## src/rtl/uart_mem_cmd_ctrl.sv

```systemverilog
// -----------------------------------------------------------------------------
// uart_mem_cmd_ctrl
// ASCII command engine between a byte UART (uart_basic) and a single memory
// port (blk_mem_gen). "@w\n" opens a write session of decimal words, one per
// LF, closed by '$'. "@r\n" reads back every word of the last write session,
// MSB byte first. Every session ends with "D\n" (done) or "E\n" (error).
//
// Parameters:
//   DATA_W          memory word width, multiple of 8 in 8..32
//   ADDR_W          memory address width
//   DEPTH           usable words, 1..2**ADDR_W
//   RD_LAT          memory read latency in cycles, 1..3
//   TIMEOUT_CYCLES  inter-byte timeout (only with CMD_TIMEOUT_EN)
//
// Ports:
//   clk, rst               clock, asynchronous active-high reset
//   rx_data, rx_ready      received byte and its one-cycle strobe
//   tx_data, tx_start      byte to send and its one-cycle request
//   tx_busy                transmitter busy (from the cycle after tx_start)
//   mem_en, mem_we         memory enable / write enable
//   mem_addr, mem_wdata    memory address / write data
//   mem_rdata              read data, valid RD_LAT cycles after a read
//   word_count             words written in the last write session
//   busy                   high whenever the engine is not idle
//   done_pulse, err_pulse  one-cycle pulse with the "D" / "E" tx_start
//
// Build option:
//   CMD_TIMEOUT_EN  when defined, a session that stalls for TIMEOUT_CYCLES
//                   between bytes (before reading starts) ends with "E\n".
// -----------------------------------------------------------------------------
module uart_mem_cmd_ctrl #(
    parameter int unsigned DATA_W         = 8,
    parameter int unsigned ADDR_W         = 10,
    parameter int unsigned DEPTH          = 1024,
    parameter int unsigned RD_LAT         = 1,
    parameter int unsigned TIMEOUT_CYCLES = 100000000
) (
    input  logic              clk,
    input  logic              rst,
    input  logic [7:0]        rx_data,
    input  logic              rx_ready,
    output logic [7:0]        tx_data,
    output logic              tx_start,
    input  logic              tx_busy,
    output logic              mem_en,
    output logic              mem_we,
    output logic [ADDR_W-1:0] mem_addr,
    output logic [DATA_W-1:0] mem_wdata,
    input  logic [DATA_W-1:0] mem_rdata,
    output logic [ADDR_W:0]   word_count,
    output logic              busy,
    output logic              done_pulse,
    output logic              err_pulse
);

    localparam int unsigned BYTES = DATA_W / 8;
    localparam int unsigned ACC_W = DATA_W + 4;
    localparam int unsigned CNT_W = ADDR_W + 1;

    localparam logic [7:0] CH_AT     = 8'h40;
    localparam logic [7:0] CH_W      = 8'h77;
    localparam logic [7:0] CH_R      = 8'h72;
    localparam logic [7:0] CH_LF     = 8'h0A;
    localparam logic [7:0] CH_DOLLAR = 8'h24;
    localparam logic [7:0] CH_D      = 8'h44;
    localparam logic [7:0] CH_E      = 8'h45;
    localparam logic [7:0] CH_0      = 8'h30;
    localparam logic [7:0] CH_9      = 8'h39;

    // Reject configurations the datapath is not sized for.
    if (DATA_W < 8 || DATA_W > 32 || (DATA_W % 8) != 0 ||
        RD_LAT < 1 || RD_LAT > 3 || DEPTH < 1 || ADDR_W > 30 ||
        DEPTH > (32'd1 << ADDR_W) || TIMEOUT_CYCLES < 1) begin : g_bad_params
        $error("uart_mem_cmd_ctrl: illegal parameter combination");
    end

    typedef enum logic [3:0] {
        S_IDLE,
        S_CMD,
        S_WR_HDR,
        S_RD_HDR,
        S_WR_DATA,
        S_RD_ISSUE,
        S_RD_WAIT,
        S_RD_SEND,
        S_ST_CHAR,
        S_ST_LF,
        S_ST_DRAIN
    } state_t;

    state_t             state_q, state_d;
    logic [DATA_W-1:0]  acc_q, acc_d;
    logic               seen_q, seen_d;
    logic [CNT_W-1:0]   addr_q, addr_d;
    logic [CNT_W-1:0]   wc_q, wc_d;
    logic [DATA_W-1:0]  word_q, word_d;
    logic [1:0]         idx_q, idx_d;
    logic [1:0]         lat_q, lat_d;
    logic               is_err_q, is_err_d;

    logic               mem_en_q, mem_en_d;
    logic               mem_we_q, mem_we_d;
    logic [ADDR_W-1:0]  mem_addr_q, mem_addr_d;
    logic [DATA_W-1:0]  mem_wdata_q, mem_wdata_d;
    logic               tx_start_q, tx_start_d;
    logic [7:0]         tx_data_q, tx_data_d;
    logic               done_q, done_d;
    logic               err_q, err_d;
    logic               busy_q, busy_d;

    logic               digit_c;
    logic [ACC_W-1:0]   acc_ext_c;
    logic               overflow_c;
    logic               full_c;
    logic               tx_ok_c;
    logic [7:0]         tx_byte_c;
    logic               timeout_c;

    // A new byte may only be started once the previous start has turned
    // into tx_busy and that busy has dropped again.
    assign tx_ok_c    = !tx_busy && !tx_start_q;
    assign digit_c    = (rx_data >= CH_0) && (rx_data <= CH_9);
    assign acc_ext_c  = ACC_W'(acc_q) * ACC_W'(10) + ACC_W'(rx_data - CH_0);
    assign overflow_c = |acc_ext_c[ACC_W-1:DATA_W];
    assign full_c     = (addr_q == CNT_W'(DEPTH));

    // Byte of the latched read word selected by idx_q, MSB byte first.
    always_comb begin
        tx_byte_c = word_q[DATA_W-1 -: 8];
        for (int b = 0; b < BYTES; b++) begin
            if (idx_q == 2'(b)) begin
                tx_byte_c = word_q[DATA_W-1-8*b -: 8];
            end
        end
    end

`ifdef CMD_TIMEOUT_EN
    localparam int unsigned TO_W = $clog2(TIMEOUT_CYCLES + 1);

    logic [TO_W-1:0] to_cnt_q, to_cnt_d;

    // Inter-byte timer: cleared by every received byte, runs only while a
    // session is waiting for input.
    always_comb begin
        to_cnt_d  = to_cnt_q;
        timeout_c = 1'b0;
        if (rx_ready) begin
            to_cnt_d = '0;
        end else if (state_q inside {S_CMD, S_WR_HDR, S_RD_HDR, S_WR_DATA}) begin
            to_cnt_d = to_cnt_q + TO_W'(1);
            if (to_cnt_q == TO_W'(TIMEOUT_CYCLES - 1)) begin
                timeout_c = 1'b1;
            end
        end
    end

    always_ff @(posedge clk or posedge rst) begin
        if (rst) begin
            to_cnt_q <= '0;
        end else begin
            to_cnt_q <= to_cnt_d;
        end
    end
`else
    assign timeout_c = 1'b0;
`endif

    // Next-state and registered-output logic.
    always_comb begin
        state_d     = state_q;
        acc_d       = acc_q;
        seen_d      = seen_q;
        addr_d      = addr_q;
        wc_d        = wc_q;
        word_d      = word_q;
        idx_d       = idx_q;
        lat_d       = lat_q;
        is_err_d    = is_err_q;
        mem_en_d    = 1'b0;
        mem_we_d    = 1'b0;
        mem_addr_d  = mem_addr_q;
        mem_wdata_d = mem_wdata_q;
        tx_start_d  = 1'b0;
        tx_data_d   = tx_data_q;
        done_d      = 1'b0;
        err_d       = 1'b0;

        case (state_q)
            S_IDLE: begin
                if (rx_ready && rx_data == CH_AT) begin
                    state_d = S_CMD;
                end
            end

            S_CMD: begin
                if (rx_ready) begin
                    if (rx_data == CH_W) begin
                        state_d = S_WR_HDR;
                    end else if (rx_data == CH_R) begin
                        state_d = S_RD_HDR;
                    end else begin
                        state_d  = S_ST_CHAR;
                        is_err_d = 1'b1;
                    end
                end
            end

            S_WR_HDR: begin
                if (rx_ready) begin
                    if (rx_data == CH_LF) begin
                        state_d = S_WR_DATA;
                        addr_d  = '0;
                        wc_d    = '0;
                        acc_d   = '0;
                        seen_d  = 1'b0;
                    end else begin
                        state_d  = S_ST_CHAR;
                        is_err_d = 1'b1;
                    end
                end
            end

            S_RD_HDR: begin
                if (rx_ready) begin
                    if (rx_data == CH_LF) begin
                        state_d = S_RD_ISSUE;
                        addr_d  = '0;
                    end else begin
                        state_d  = S_ST_CHAR;
                        is_err_d = 1'b1;
                    end
                end
            end

            S_WR_DATA: begin
                if (rx_ready) begin
                    if (digit_c) begin
                        if (overflow_c) begin
                            state_d  = S_ST_CHAR;
                            is_err_d = 1'b1;
                        end else begin
                            acc_d  = acc_ext_c[DATA_W-1:0];
                            seen_d = 1'b1;
                        end
                    end else if (rx_data == CH_LF || rx_data == CH_DOLLAR) begin
                        // '$' flushes a pending value exactly like LF, then ends.
                        if (seen_q && full_c) begin
                            state_d  = S_ST_CHAR;
                            is_err_d = 1'b1;
                        end else begin
                            if (seen_q) begin
                                mem_en_d    = 1'b1;
                                mem_we_d    = 1'b1;
                                mem_addr_d  = addr_q[ADDR_W-1:0];
                                mem_wdata_d = acc_q;
                                addr_d      = addr_q + CNT_W'(1);
                                wc_d        = wc_q + CNT_W'(1);
                                acc_d       = '0;
                                seen_d      = 1'b0;
                            end
                            if (rx_data == CH_DOLLAR) begin
                                state_d  = S_ST_CHAR;
                                is_err_d = 1'b0;
                            end
                        end
                    end else begin
                        state_d  = S_ST_CHAR;
                        is_err_d = 1'b1;
                    end
                end
            end

            S_RD_ISSUE: begin
                // Covers both an empty session and the end of the word list.
                if (addr_q == wc_q) begin
                    state_d  = S_ST_CHAR;
                    is_err_d = 1'b0;
                end else begin
                    mem_en_d   = 1'b1;
                    mem_addr_d = addr_q[ADDR_W-1:0];
                    lat_d      = '0;
                    state_d    = S_RD_WAIT;
                end
            end

            S_RD_WAIT: begin
                // lat_q counts cycles since mem_en was on the port.
                if (lat_q == 2'(RD_LAT)) begin
                    word_d  = mem_rdata;
                    idx_d   = '0;
                    state_d = S_RD_SEND;
                end else begin
                    lat_d = lat_q + 2'd1;
                end
            end

            S_RD_SEND: begin
                if (tx_ok_c) begin
                    tx_start_d = 1'b1;
                    tx_data_d  = tx_byte_c;
                    if (idx_q == 2'(BYTES - 1)) begin
                        addr_d  = addr_q + CNT_W'(1);
                        state_d = S_RD_ISSUE;
                    end else begin
                        idx_d = idx_q + 2'd1;
                    end
                end
            end

            S_ST_CHAR: begin
                if (tx_ok_c) begin
                    tx_start_d = 1'b1;
                    tx_data_d  = is_err_q ? CH_E : CH_D;
                    done_d     = !is_err_q;
                    err_d      = is_err_q;
                    state_d    = S_ST_LF;
                end
            end

            S_ST_LF: begin
                if (tx_ok_c) begin
                    tx_start_d = 1'b1;
                    tx_data_d  = CH_LF;
                    state_d    = S_ST_DRAIN;
                end
            end

            S_ST_DRAIN: begin
                if (tx_ok_c) begin
                    state_d = S_IDLE;
                end
            end

            default: begin
                state_d = S_IDLE;
            end
        endcase

        // A stalled session aborts; timeout_c is never set with a byte present.
        if (timeout_c) begin
            state_d  = S_ST_CHAR;
            is_err_d = 1'b1;
        end

        busy_d = (state_d != S_IDLE);
    end

    // State and output registers.
    always_ff @(posedge clk or posedge rst) begin
        if (rst) begin
            state_q     <= S_IDLE;
            acc_q       <= '0;
            seen_q      <= 1'b0;
            addr_q      <= '0;
            wc_q        <= '0;
            word_q      <= '0;
            idx_q       <= '0;
            lat_q       <= '0;
            is_err_q    <= 1'b0;
            mem_en_q    <= 1'b0;
            mem_we_q    <= 1'b0;
            mem_addr_q  <= '0;
            mem_wdata_q <= '0;
            tx_start_q  <= 1'b0;
            tx_data_q   <= '0;
            done_q      <= 1'b0;
            err_q       <= 1'b0;
            busy_q      <= 1'b0;
        end else begin
            state_q     <= state_d;
            acc_q       <= acc_d;
            seen_q      <= seen_d;
            addr_q      <= addr_d;
            wc_q        <= wc_d;
            word_q      <= word_d;
            idx_q       <= idx_d;
            lat_q       <= lat_d;
            is_err_q    <= is_err_d;
            mem_en_q    <= mem_en_d;
            mem_we_q    <= mem_we_d;
            mem_addr_q  <= mem_addr_d;
            mem_wdata_q <= mem_wdata_d;
            tx_start_q  <= tx_start_d;
            tx_data_q   <= tx_data_d;
            done_q      <= done_d;
            err_q       <= err_d;
            busy_q      <= busy_d;
        end
    end

    assign tx_data    = tx_data_q;
    assign tx_start   = tx_start_q;
    assign mem_en     = mem_en_q;
    assign mem_we     = mem_we_q;
    assign mem_addr   = mem_addr_q;
    assign mem_wdata  = mem_wdata_q;
    assign word_count = wc_q;
    assign busy       = busy_q;
    assign done_pulse = done_q;
    assign err_pulse  = err_q;

endmodule

```

## config.mk

```make
export PLATFORM = asap7
export DESIGN_NAME = uart_mem_cmd_ctrl
export DESIGN_NICKNAME = d
export VERILOG_FILES = /design/src/rtl/uart_mem_cmd_ctrl.sv
export SDC_FILE = /design/constraint.sdc
export NUM_CORES = 1
export LEC_CHECK = 0
export ABC_AREA = 0
export BUFFER_PORTS_ARGS = -buffer_cell BUFx2_ASAP7_75t_R
export CAP_MARGIN = 20
export CORE_MARGIN = 1
export CORE_UTILIZATION = 56
export CORNER = TC
export CTS_CLUSTER_DIAMETER = 15
export DETAILED_ROUTE_END_ITERATION = 7
export GPL_TIMING_DRIVEN = 0
export PLACE_DENSITY = 0.78
export SLEW_MARGIN = 20
export SYNTH_ARGS = -nofsm -noshare
export SYNTH_HDL_FRONTEND = slang
export SYNTH_SLANG_ARGS = --single-unit
```

## constraint.sdc

```tcl
# times in ps, capacitances in fF
create_clock -name clk -period 560 [get_ports clk]
set_input_delay 28 -clock clk [delete_from_list [all_inputs] [get_ports clk]]
set_output_delay 28 -clock clk [all_outputs]
set_load 0.5 [all_outputs]
```

==> results of run 1 <==
[placed cells by master, fill, tap and decap left out, types with 2 or more instances in the layout]
cell | Yosys | layout
AND2x2_ASAP7_75t_R | 21 | 21
AND3x1_ASAP7_75t_R | 17 | 17
AND4x1_ASAP7_75t_R | 13 | 13
AND5x1_ASAP7_75t_R | 2 | 2
AO21x1_ASAP7_75t_R | 38 | 38
AO221x1_ASAP7_75t_R | 4 | 4
AO32x1_ASAP7_75t_R | 7 | 7
AOI21x1_ASAP7_75t_R | 7 | 7
BUFx16f_ASAP7_75t_R | 0 | 2
BUFx2_ASAP7_75t_R | 36 | 112
BUFx3_ASAP7_75t_R | 2 | 4
BUFx4_ASAP7_75t_R | 0 | 9
BUFx8_ASAP7_75t_R | 0 | 2
DFFASRHQNx1_ASAP7_75t_R | 80 | 80
FAx1_ASAP7_75t_R | 2 | 2
INVx1_ASAP7_75t_R | 84 | 83
INVx3_ASAP7_75t_R | 0 | 3
MAJx2_ASAP7_75t_R | 4 | 4
NAND2x1_ASAP7_75t_R | 46 | 46
NOR2x1_ASAP7_75t_R | 13 | 13
NOR3x1_ASAP7_75t_R | 5 | 5
OA211x2_ASAP7_75t_R | 14 | 14
OA21x2_ASAP7_75t_R | 50 | 50
OA31x2_ASAP7_75t_R | 4 | 4
OA33x2_ASAP7_75t_R | 2 | 2
OAI21x1_ASAP7_75t_R | 23 | 23
OAI22x1_ASAP7_75t_R | 2 | 2
OR2x2_ASAP7_75t_R | 18 | 18
OR3x1_ASAP7_75t_R | 24 | 24
OR4x1_ASAP7_75t_R | 13 | 13
OR5x1_ASAP7_75t_R | 5 | 5
TIEHIx1_ASAP7_75t_R | 1 | 80
XNOR2x2_ASAP7_75t_R | 30 | 30
XOR2x2_ASAP7_75t_R | 6 | 6
[synthesized netlist by cell type, types with 17 or more instances]
library cell / n / area share
XNOR2x2_ASAP7_75t_R: 30 / 0.062
BUFx2_ASAP7_75t_R: 36 / 0.034
OAI21x1_ASAP7_75t_R: 23 / 0.035
AND2x2_ASAP7_75t_R: 21 / 0.024
AND3x1_ASAP7_75t_R: 17 / 0.019
AO21x1_ASAP7_75t_R: 38 / 0.043
INVx1_ASAP7_75t_R: 84 / 0.047
OR2x2_ASAP7_75t_R: 18 / 0.020
OA21x2_ASAP7_75t_R: 50 / 0.066
DFFASRHQNx1_ASAP7_75t_R: 80 / 0.39
NAND2x1_ASAP7_75t_R: 46 / 0.052
OR3x1_ASAP7_75t_R: 24 / 0.027
[logic make-up after synthesis]
logic type	count (synthesis)
AOI/OAI and AO/OA	155
xor gates and xnor gates	37
adders and majority gates	6
buffers and inverters	123
DFF	80
other	1
and+or+nand+nor	179
[metrics by stage]
step | setup WS (ps) | hold WS [ps] | cells
global route | 26.08 | 7.282 | 841
global placement | 30.19 | 55.28 | 803
detailed placement | 24.81 | 47.52 | 805
CTS | 19.11 | 0.2066 | 837
floorplan | 63.84 | 38.67 | 660
finish | 38.86 | 8.855 | 841
[critical path, delay by kind of cell, from the launching register on]
family,cells,cell delay [ps]
compound gates,4,131
fa+ha+maj,3,118
flops,1,94
buf+inv,3,90
simple gates,2,68
[state kept, by name (all words and copies together), names as in the netlist, 2 cells and up]
register    cells
acc_q           8
addr_q         11
idx_q           2
lat_q           2
mem_addr       10
mem_wdata       8
state_q         4
tx_byte_c       8
tx_data         8
word_count     11
[layer usage]
metal  up-vias  wire length [um]  track usage
M1        2206                 -            -
M2        3168               546       0.2217
M3         325               752       0.2008
M4          52               133      0.02423
M5           0                54      0.03524
M6           0                 0            0
M7           -                 0            0
[power breakdown]
group / switching, W / internal, W / leakage (nW)
logic: 0.000104 / 0.000117 / 61.1
clock network: 0.0000599 / 0.0000459 / 2.00
registers: 0.0000242 / 0.000164 / 13.8
total: 0.000188 / 0.000327 / 76.9
[cell type report]
class / instances / area [um^2] / area share
Inverter: 84 / 3.703 / 0.04042
Multi-Input combinational cell: 377 / 40.68 / 0.4440
Clock inverter: 4 / 0.3353 / 0.003660
Clock buffer: 12 / 1.341 / 0.01464
Tie cell: 80 / 3.499 / 0.03819
Buffer: 39 / 2.945 / 0.03215
Sequential cell: 80 / 30.33 / 0.3310
Timing Repair Buffer: 79 / 6.284 / 0.06859
Tap cell: 86 / 2.508 / 0.02737
[what timing repair did]
action / 4_1_cts / 5_1_grt
endpoints found under the setup margin: 0 / 1
setup buffers: 0 / 2
hold buffers: 16 / 2
hold endpoints to repair: 28 / 2
[worst paths after layout]
path,start,slack [ps],cells after the start,to
max,acc_q[1]$_DFFE_PP0P_,39,12,acc_q[5]$_DFFE_PP0P_
min,rst,9,4,mem_addr[3]$_DFFE_PP0P_
max reg2reg,acc_q[1]$_DFFE_PP0P_,39,12,acc_q[5]$_DFFE_PP0P_
min reg2reg,tx_data[4]$_DFFE_PP0P_,56,1,tx_data[4]$_DFFE_PP0P_
max in group asynchronous,rst,472,5,mem_we$_DFF_PP0_
min in group clk,mem_rdata[7],18,4,tx_byte_c[7]$_DFFE_PP0P_
==> metrics.txt, run 1 <==
Crit Path Max Fanout 10; main flop type after synthesis DFFASRHQNx1_ASAP7_75t_R; wire length per cell 1.767 um; placement-stage cell area 88.46 um^2; final routed wirelength across all metal layers 1.486 mm; Fillers 737; remaining max-slew budget at the tightest pin 0.6730; type of the most critical hold path input pin to asynchronous set/reset pin; count of nets after finishing 772; crit-path max cell delay 94 ps; sequential element share of the synthesized area 0.3905; number of top-level pins 63; count of antenna diodes in the layout 0; overall fraction of global-route tracks in use 0.09854; number of violations reported at the end of detailed-routing iteration 0 153; compound-gate portion of the synthesized area 0.2194; post-route design area between 90 and 100 um^2; total grt overflow 0; quantity of I/O buffers inserted on ports 57; pin slew with the least headroom to its limit between 100 and 150 ps; kind of launch point of the worst setup path register; dominant combinational cell family by area after synthesis compound AO/OA/AOI/OAI gates; remaining design rule violation count 0; fraction of the mapped netlist area in simple logic gates 0.2157; Clock Skew 4.069 ps; fraction of final layout cells sized beyond drive strength 1 0.3815; total of flip-flops plus latches after synthesis 80; post-layout min period about 520 ps; clock transition time at the flip-flop clock pins of the worst setup and hold paths 26 ps; static power due to leakage 76.92 nW; number of detailed-routing iterations run before antenna repair 4; class of the most critical setup path register to register; Mean Syn Cell Area 0.1337 um^2; number of pins exceeding their max-slew limit in the final report 0; CTS tree done; fraction of synthesized cell area in xor and xnor cells 0.07659; RSZ-0062 raised after global routing false; Maximum Capacitance Violations 0; instance count of the mapped netlist between 500 and 600; setup TNS after final layout 0 ps; CTS Root Cell BUFx4_ASAP7_75t_R; ratio of total power to cell area 5619 mW/mm^2; VDD IR-drop max 2.464 mV; worst-case clock buffer depth 2; TritonCTS Buffers 9; GPL Wtd Cong 0.5733; total die area between 150 and 200 um^2; routed vias 5751; share of the clock period used by the worst path 0.9306; slowest library cell on the worst path DFFASRHQNx1_ASAP7_75t_R; Async SR Flop Fraction 1.000; netlist area before placement 77.67 um^2; detailed-placement wirelength estimate approximately 1.1 mm; arrival time of the worst setup path 569 ps; number of global-route vias before repair 5357; total power consumption of the routed design about 0.00051 W; adder-cell share of the synthesized area 0.01201; synth unique cells 38; vertical extent of the die around 14 um; final design utilization 0.6735; endpoints failing hold 0; largest net degree at the start of global routing 35; source-to-sink clock delay at the later pin of the worst-skew pair 65 ps; Gates resized, CTS repair 0; signed area change from the synthesized netlist to the final layout 17.96%; CP Cell Sequence INVx1, FAx1, INVx1, MAJx2, MAJx2, AO21x1, OA211x2, AND3x1, OA211x2, BUFx2, NOR3x1, OA21x2; Setup crit end kind register; endpoint required time on the critical path 608 ps; vias per cell 6.838; Max H-tree Level 3; number of synthesis warnings 1; final setup violation count 0; core footprint 136.0 um^2; result of the run finished clean; starting density of the core 0.5709; global-route wire length before repair about 2.5 mm; Peak Freq 1919 MHz; number of sinks on the clock net 80; die width 13.78 um; antenna violation net count after detailed routing 0; number of core rows 43
Note: power is estimated with default switching activity, not from simulation.
==> run 2: changes to the inputs <==
--- a/config.mk
+++ b/config.mk
@@ -14,7 +14,7 @@
 export CTS_CLUSTER_DIAMETER = 15
 export DETAILED_ROUTE_END_ITERATION = 7
 export GPL_TIMING_DRIVEN = 0
-export PLACE_DENSITY = 0.78
+export PLACE_DENSITY = 0.81
 export SLEW_MARGIN = 20
 export SYNTH_ARGS = -nofsm -noshare
 export SYNTH_HDL_FRONTEND = slang
==> run 2 against run 1 <==
Compared with the run above:
- sequential cell count is the same
- critical path depth is the same
- total power shrank 0.56%
- highest routed layer unchanged
- clock-buffer cell count is the same
==> metrics.txt, run 2 (synthesized netlist as in run 1, its figures left out) <==
number of violations reported at the end of detailed-routing iteration 0 173; number of detailed-routing iterations run before antenna repair 5; most used cells in the layout excluding fill and tap cells 113 x BUFx2_ASAP7_75t_R, 83 x INVx1_ASAP7_75t_R, 80 x DFFASRHQNx1_ASAP7_75t_R, 80 x TIEHIx1_ASAP7_75t_R, 50 x OA21x2_ASAP7_75t_R; total grt overflow 0; result of the run finished clean; final setup slack of the worst path about 34 ps; final setup violation count 0; endpoint required time on the critical path 609 ps; RSZ-0062 raised after global routing false; area of combinational cells with multiple inputs ~41 um^2; starting density of the core 0.5709; Maximum Capacitance Violations 0; Critical Path End acc_q[5]$_DFFE_PP0P_; CTS Root Cell BUFx4_ASAP7_75t_R; clock transition time at the flip-flop clock pins of the worst setup and hold paths approximately 24 ps; ratio of total power to cell area about 5600 mW/mm^2; TritonCTS Buffers 9; antenna violation net count after detailed routing 0; most common cell after layout, fill and taps aside BUFx2_ASAP7_75t_R; number of top-level pins 63; kind of launch point of the worst setup path register; arrival time of the worst setup path 575 ps; endpoints failing hold 0; VDD IR-drop max 2.427 mV; worst setup path startpoint acc_q[1]$_DFFE_PP0P_; number of core rows 43; total die area 189.8 um^2; signed area change from the synthesized netlist to the final layout 17.87%; remaining max-slew budget at the tightest pin 0.6718; Clock Skew 4.480 ps; Setup crit end kind register; count of nets after finishing approximately 770; setup TNS after final layout 0 ps; number of sinks on the clock net 80; Fillers approximately 730; total power consumption of the routed design 0.0005120 W; worst r2r path cells 12; largest net degree at the start of global routing 33; detailed-placement wirelength estimate 1.156 mm; die width 13.78 um; class of the most critical setup path register to register; worst reg2reg setup slack 34 ps; source-to-sink clock delay at the later pin of the worst-skew pair 66 ps; count of antenna diodes in the layout 0; Gates resized, CTS repair 0; Peak Freq around 1900 MHz; final design utilization 0.6729; global-route wire length before repair 2.456 mm; Crit Path Max Fanout 10; routed vias 5802; core footprint about 140 um^2; overall fraction of global-route tracks in use 0.09833; GPL Wtd Cong 0.5695; share of the clock period used by the worst path 0.9391; worst-case clock buffer depth 2; worst reg2reg path startpoint acc_q[1]$_DFFE_PP0P_; remaining design rule violation count 0; final routed wirelength across all metal layers 1.501 mm; static power due to leakage just under 80 nW; worst hold slack after final layout 5.020 ps; wire length per cell 1.785 um; number of global-route vias before repair 5258; type of the most critical hold path input pin to asynchronous set/reset pin; vertical extent of the die 13.78 um; vias per cell 6.899; fraction of final layout cells sized beyond drive strength 1 0.3815; Sequential cell area 30.33 um^2; worst reg2reg endpoint acc_q[5]$_DFFE_PP0P_; post-layout min period 525.9 ps; quantity of I/O buffers inserted on ports 57; CTS tree done; Place WS 16.29 ps; pin slew with the least headroom to its limit 105.0 ps; Max H-tree Level 3; number of pins exceeding their max-slew limit in the final report 0
==> run 2: per-layer routing <==
layer / global-route usage / share of wire / routed length, um / vias up
M7: 0 / 0 / 0 / -
M5: 0.03675 / 0.036 / 54 / 0
M4: 0.02051 / 0.095 / 143 / 64
M2: 0.2195 / 0.36 / 533 / 3160
M6: 0 / 0 / 0 / 0
M3: 0.2035 / 0.51 / 769 / 371
M1: - / - / - / 2207
==> run 2: what timing repair did <==
action / 4_1_cts / 5_1_grt
endpoints found under the setup margin: 0 / 5
setup buffers: 0 / 2
hold buffers: 16 / 2
hold endpoints to repair: 28 / 2
==> run 2: how the worst min path moves through the flow <==
| stage | startpoint | slack [ps] | endpoint |
|---|---|---|---|
| 3_5_place_dp | rst | 45 | mem_addr[0]$_DFFE_PP0P_ |
| 6_report | rst | 5 | mem_addr[0]$_DFFE_PP0P_ |
| 4_1_cts | mem_rdata[3] | 0.2 | tx_byte_c[3]$_DFFE_PP0P_ |
| 2_1_floorplan | mem_rdata[0] | 39 | tx_byte_c[0]$_DFFE_PP0P_ |
| 3_3_place_gp | mem_rdata[5] | 55 | tx_byte_c[5]$_DFFE_PP0P_ |
| 5_1_grt | rst | 4 | mem_addr[1]$_DFFE_PP0P_ |
==> run 2: power breakdown <==
part           switching [W]  internal, W
Sequential         0.0000240     0.000164
Combinational       0.000104     0.000117
Clock              0.0000596    0.0000432
Total               0.000188     0.000324
==> run 2: metrics by stage <==
stage                     cell area [um^2]  cells
after floorplan                      81.12    660
after CTS                            91.23    837
final                                91.55    841
after global routing                 91.55    841
after detailed placement             88.46    805
after global placement               87.79    803
==> run 2: final cells by class <==
class,count,area share
clock buffer,12,0.01386
sequential,80,0.3313
tie,80,0.03822
multi-input combinational,377,0.4443
buffer,39,0.03217
tap,86,0.02739
clock inverter,4,0.003663
timing repair buffer,79,0.06864
inverter,84,0.04045
==> run 2: worst max-delay path, stage by stage, from the launching register on <==
cell and delay, ps:
DFFASRHQNx1_ASAP7_75t_R 94, INVx1_ASAP7_75t_R 38, FAx1_ASAP7_75t_R 41, INVx1_ASAP7_75t_R 18, MAJx2_ASAP7_75t_R 37, MAJx2_ASAP7_75t_R 38, AO21x1_ASAP7_75t_R 24, OA211x2_ASAP7_75t_R 41
AND3x1_ASAP7_75t_R 26, OA211x2_ASAP7_75t_R 33, BUFx2_ASAP7_75t_R 34, NOR3x1_ASAP7_75t_R 46, OA21x2_ASAP7_75t_R 35
==> run 3: changes to the inputs <==
--- a/config.mk
+++ b/config.mk
@@ -8,13 +8,15 @@
 export ABC_AREA = 0
 export BUFFER_PORTS_ARGS = -buffer_cell BUFx2_ASAP7_75t_R
 export CAP_MARGIN = 20
+export CELL_PAD_IN_SITES_DETAIL_PLACEMENT = 0
+export CELL_PAD_IN_SITES_GLOBAL_PLACEMENT = 1
 export CORE_MARGIN = 1
-export CORE_UTILIZATION = 56
+export CORE_UTILIZATION = 48
 export CORNER = TC
 export CTS_CLUSTER_DIAMETER = 15
 export DETAILED_ROUTE_END_ITERATION = 7
 export GPL_TIMING_DRIVEN = 0
-export PLACE_DENSITY = 0.81
+export PLACE_DENSITY = 0.86
 export SLEW_MARGIN = 20
 export SYNTH_ARGS = -nofsm -noshare
 export SYNTH_HDL_FRONTEND = slang
==> run 3 against run 2 <==
Compared with the run above:
- clock skew down 0.069 ps
- register-to-register slack better by 3 ps
- sequential cell count unchanged
- critical endpoint is now acc_q[3]$_DFFE_PP0P_
- largest cell class unchanged
- first-iteration DRC count down 45%
- core utilization is 9.0 points lower
==> metrics.txt, run 3 (synthesized netlist as in run 1, its figures left out) <==
starting density of the core 0.4928; routed vias 5722; signed area change from the synthesized netlist to the final layout 18.26%; share of the clock period used by the worst path 0.9345; number of sinks on the clock net 80; count of cells along the worst hold path 4; worst reg2reg path startpoint acc_q[1]$_DFFE_PP0P_; remaining max-slew budget at the tightest pin 0.6736; class of the most critical setup path register to register; detailed-placement wirelength estimate 1.182 mm; overall fraction of global-route tracks in use 0.09022; final setup slack of the worst path 36.69 ps; fraction of final layout cells sized beyond drive strength 1 0.3823; startpoint of the worst hold path mem_rdata[5]; final setup violation count 0; type of the most critical hold path input pin to register; number of detailed-routing iterations run before antenna repair 4; largest net degree at the start of global routing 37; worst-case clock buffer depth 2; number of pins exceeding their max-slew limit in the final report 0; most common cell after layout, fill and taps aside BUFx2_ASAP7_75t_R; clock transition time at the flip-flop clock pins of the worst setup and hold paths 27 ps; CTS Root Cell BUFx4_ASAP7_75t_R; endpoints failing hold 0; endpoint required time on the critical path 609 ps; vertical extent of the die approximately 15 um; number of top-level pins 63; placement-stage cell area 88.63 um^2; Cell Count Post-Placement between 800 and 900; arrival time of the worst setup path 573 ps; CTS tree done; source-to-sink clock delay at the later pin of the worst-skew pair 66 ps; final routed wirelength across all metal layers 1.550 mm; result of the run finished clean; Place WS 24.28 ps; capture endpoint of the worst hold path tx_byte_c[5]$_DFFE_PP0P_; count of nets after finishing 773; pin slew with the least headroom to its limit roughly 100 ps; die width 14.72 um; number of global-route vias before repair between 5000 and 6000; remaining design rule violation count 0; RSZ-0062 raised after global routing false; antenna violation net count after detailed routing 0; Maximum Capacitance Violations 0; number of core rows 46; wire length per cell 1.828 um; post-layout min period 523.3 ps; static power due to leakage between 70 and 80 nW; GPL Wtd Cong approximately 0.57; kind of launch point of the worst setup path register; number of violations reported at the end of detailed-routing iteration 0 96; total die area roughly 220 um^2; quantity of I/O buffers inserted on ports 57; total grt overflow 0; worst r2r path cells 12; vias per cell 6.748; post-route design area ~90 um^2; Peak Freq 1911 MHz; most used cells in the layout excluding fill and tap cells 114 x BUFx2_ASAP7_75t_R, 83 x INVx1_ASAP7_75t_R, 80 x DFFASRHQNx1_ASAP7_75t_R, 80 x TIEHIx1_ASAP7_75t_R, 50 x OA21x2_ASAP7_75t_R; ratio of total power to cell area approximately 5600 mW/mm^2; VDD IR-drop max 1.630 mV; Max H-tree Level 3; setup TNS after final layout 0 ps; TritonCTS Buffers 9; count of antenna diodes in the layout 0; Clock Skew roughly 4.4 ps; final design utilization 0.5828; Crit Path Max Fanout 10; global-route wire length before repair around 2.5 mm; post-route insts no fill roughly 850; core footprint 157.6 um^2; worst reg2reg endpoint acc_q[3]$_DFFE_PP0P_; worst reg2reg setup slack 37 ps; Setup crit end kind register
==> run 3: cell types whose count changed in the layout (fill, tap and decap cells not counted), sizes merged <==
cell  delta
INV      +1
==> run 3: worst max-delay path: stages (launching register included) <==
cell	delay [ps]
DFFASRHQNx1_ASAP7_75t_R	96
INVx1_ASAP7_75t_R	39
FAx1_ASAP7_75t_R	42
INVx1_ASAP7_75t_R	19
MAJx2_ASAP7_75t_R	37
MAJx2_ASAP7_75t_R	38
AO21x1_ASAP7_75t_R	23
OA211x2_ASAP7_75t_R	41
AND3x1_ASAP7_75t_R	25
OA211x2_ASAP7_75t_R	33
BUFx2_ASAP7_75t_R	33
NOR3x1_ASAP7_75t_R	44
OA21x2_ASAP7_75t_R	35
==> run 3: worst max path at each step <==
stage                    startpoint              endpoint  slack [ps]
6_report       acc_q[1]$_DFFE_PP0P_  acc_q[3]$_DFFE_PP0P_          37
5_1_grt        acc_q[1]$_DFFE_PP0P_  acc_q[3]$_DFFE_PP0P_          21
4_1_cts        acc_q[2]$_DFFE_PP0P_  acc_q[0]$_DFFE_PP0P_          18
3_5_place_dp   acc_q[2]$_DFFE_PP0P_  acc_q[3]$_DFFE_PP0P_          24
3_3_place_gp   acc_q[2]$_DFFE_PP0P_  acc_q[7]$_DFFE_PP0P_          26
2_1_floorplan  acc_q[2]$_DFFE_PP0P_  acc_q[0]$_DFFE_PP0P_          64
==> run 3: layout make-up <==
type	count	area [um^2]
tap	92	2.683
clock inverter	5	0.4811
tie	80	3.499
inverter	84	3.703
sequential	80	30.33
buffer	39	2.945
multi-input combinational	377	40.68
timing repair buffer	80	6.342
clock buffer	11	1.196
fill	893	65.76
==> run 3: what timing repair did <==
item                                   in CTS  in global routing
resized for setup                           0                  0
setup buffers                               0                  1
setup endpoints to repair                   0                  5
hold buffers                               20                  0
endpoints found under the hold margin      23                  0
==> run 3: routing by layer <==
metal,GRT usage,vias up,wire length [um]
M1,-,2209,-
M2,0.2072,3167,598
M3,0.1819,287,772
M4,0.02538,57,126
M5,0.02645,2,52
M6,0,0,0
M7,0,-,0
==> run 3: report_power, final <==
group	internal (W)	switching, W
clock network	0.0000432	0.0000639
logic	0.000117	0.000104
registers	0.000163	0.0000246
==> run 3: stage by stage <==
stage	total power, W	hold slack (ps)
floorplan	0.0003682	38.67
global placement	0.0004063	55.22
detailed placement	0.0004104	41.69
CTS	0.0005178	12.78
global route	0.0005372	10.23
finish	0.0005163	15.34
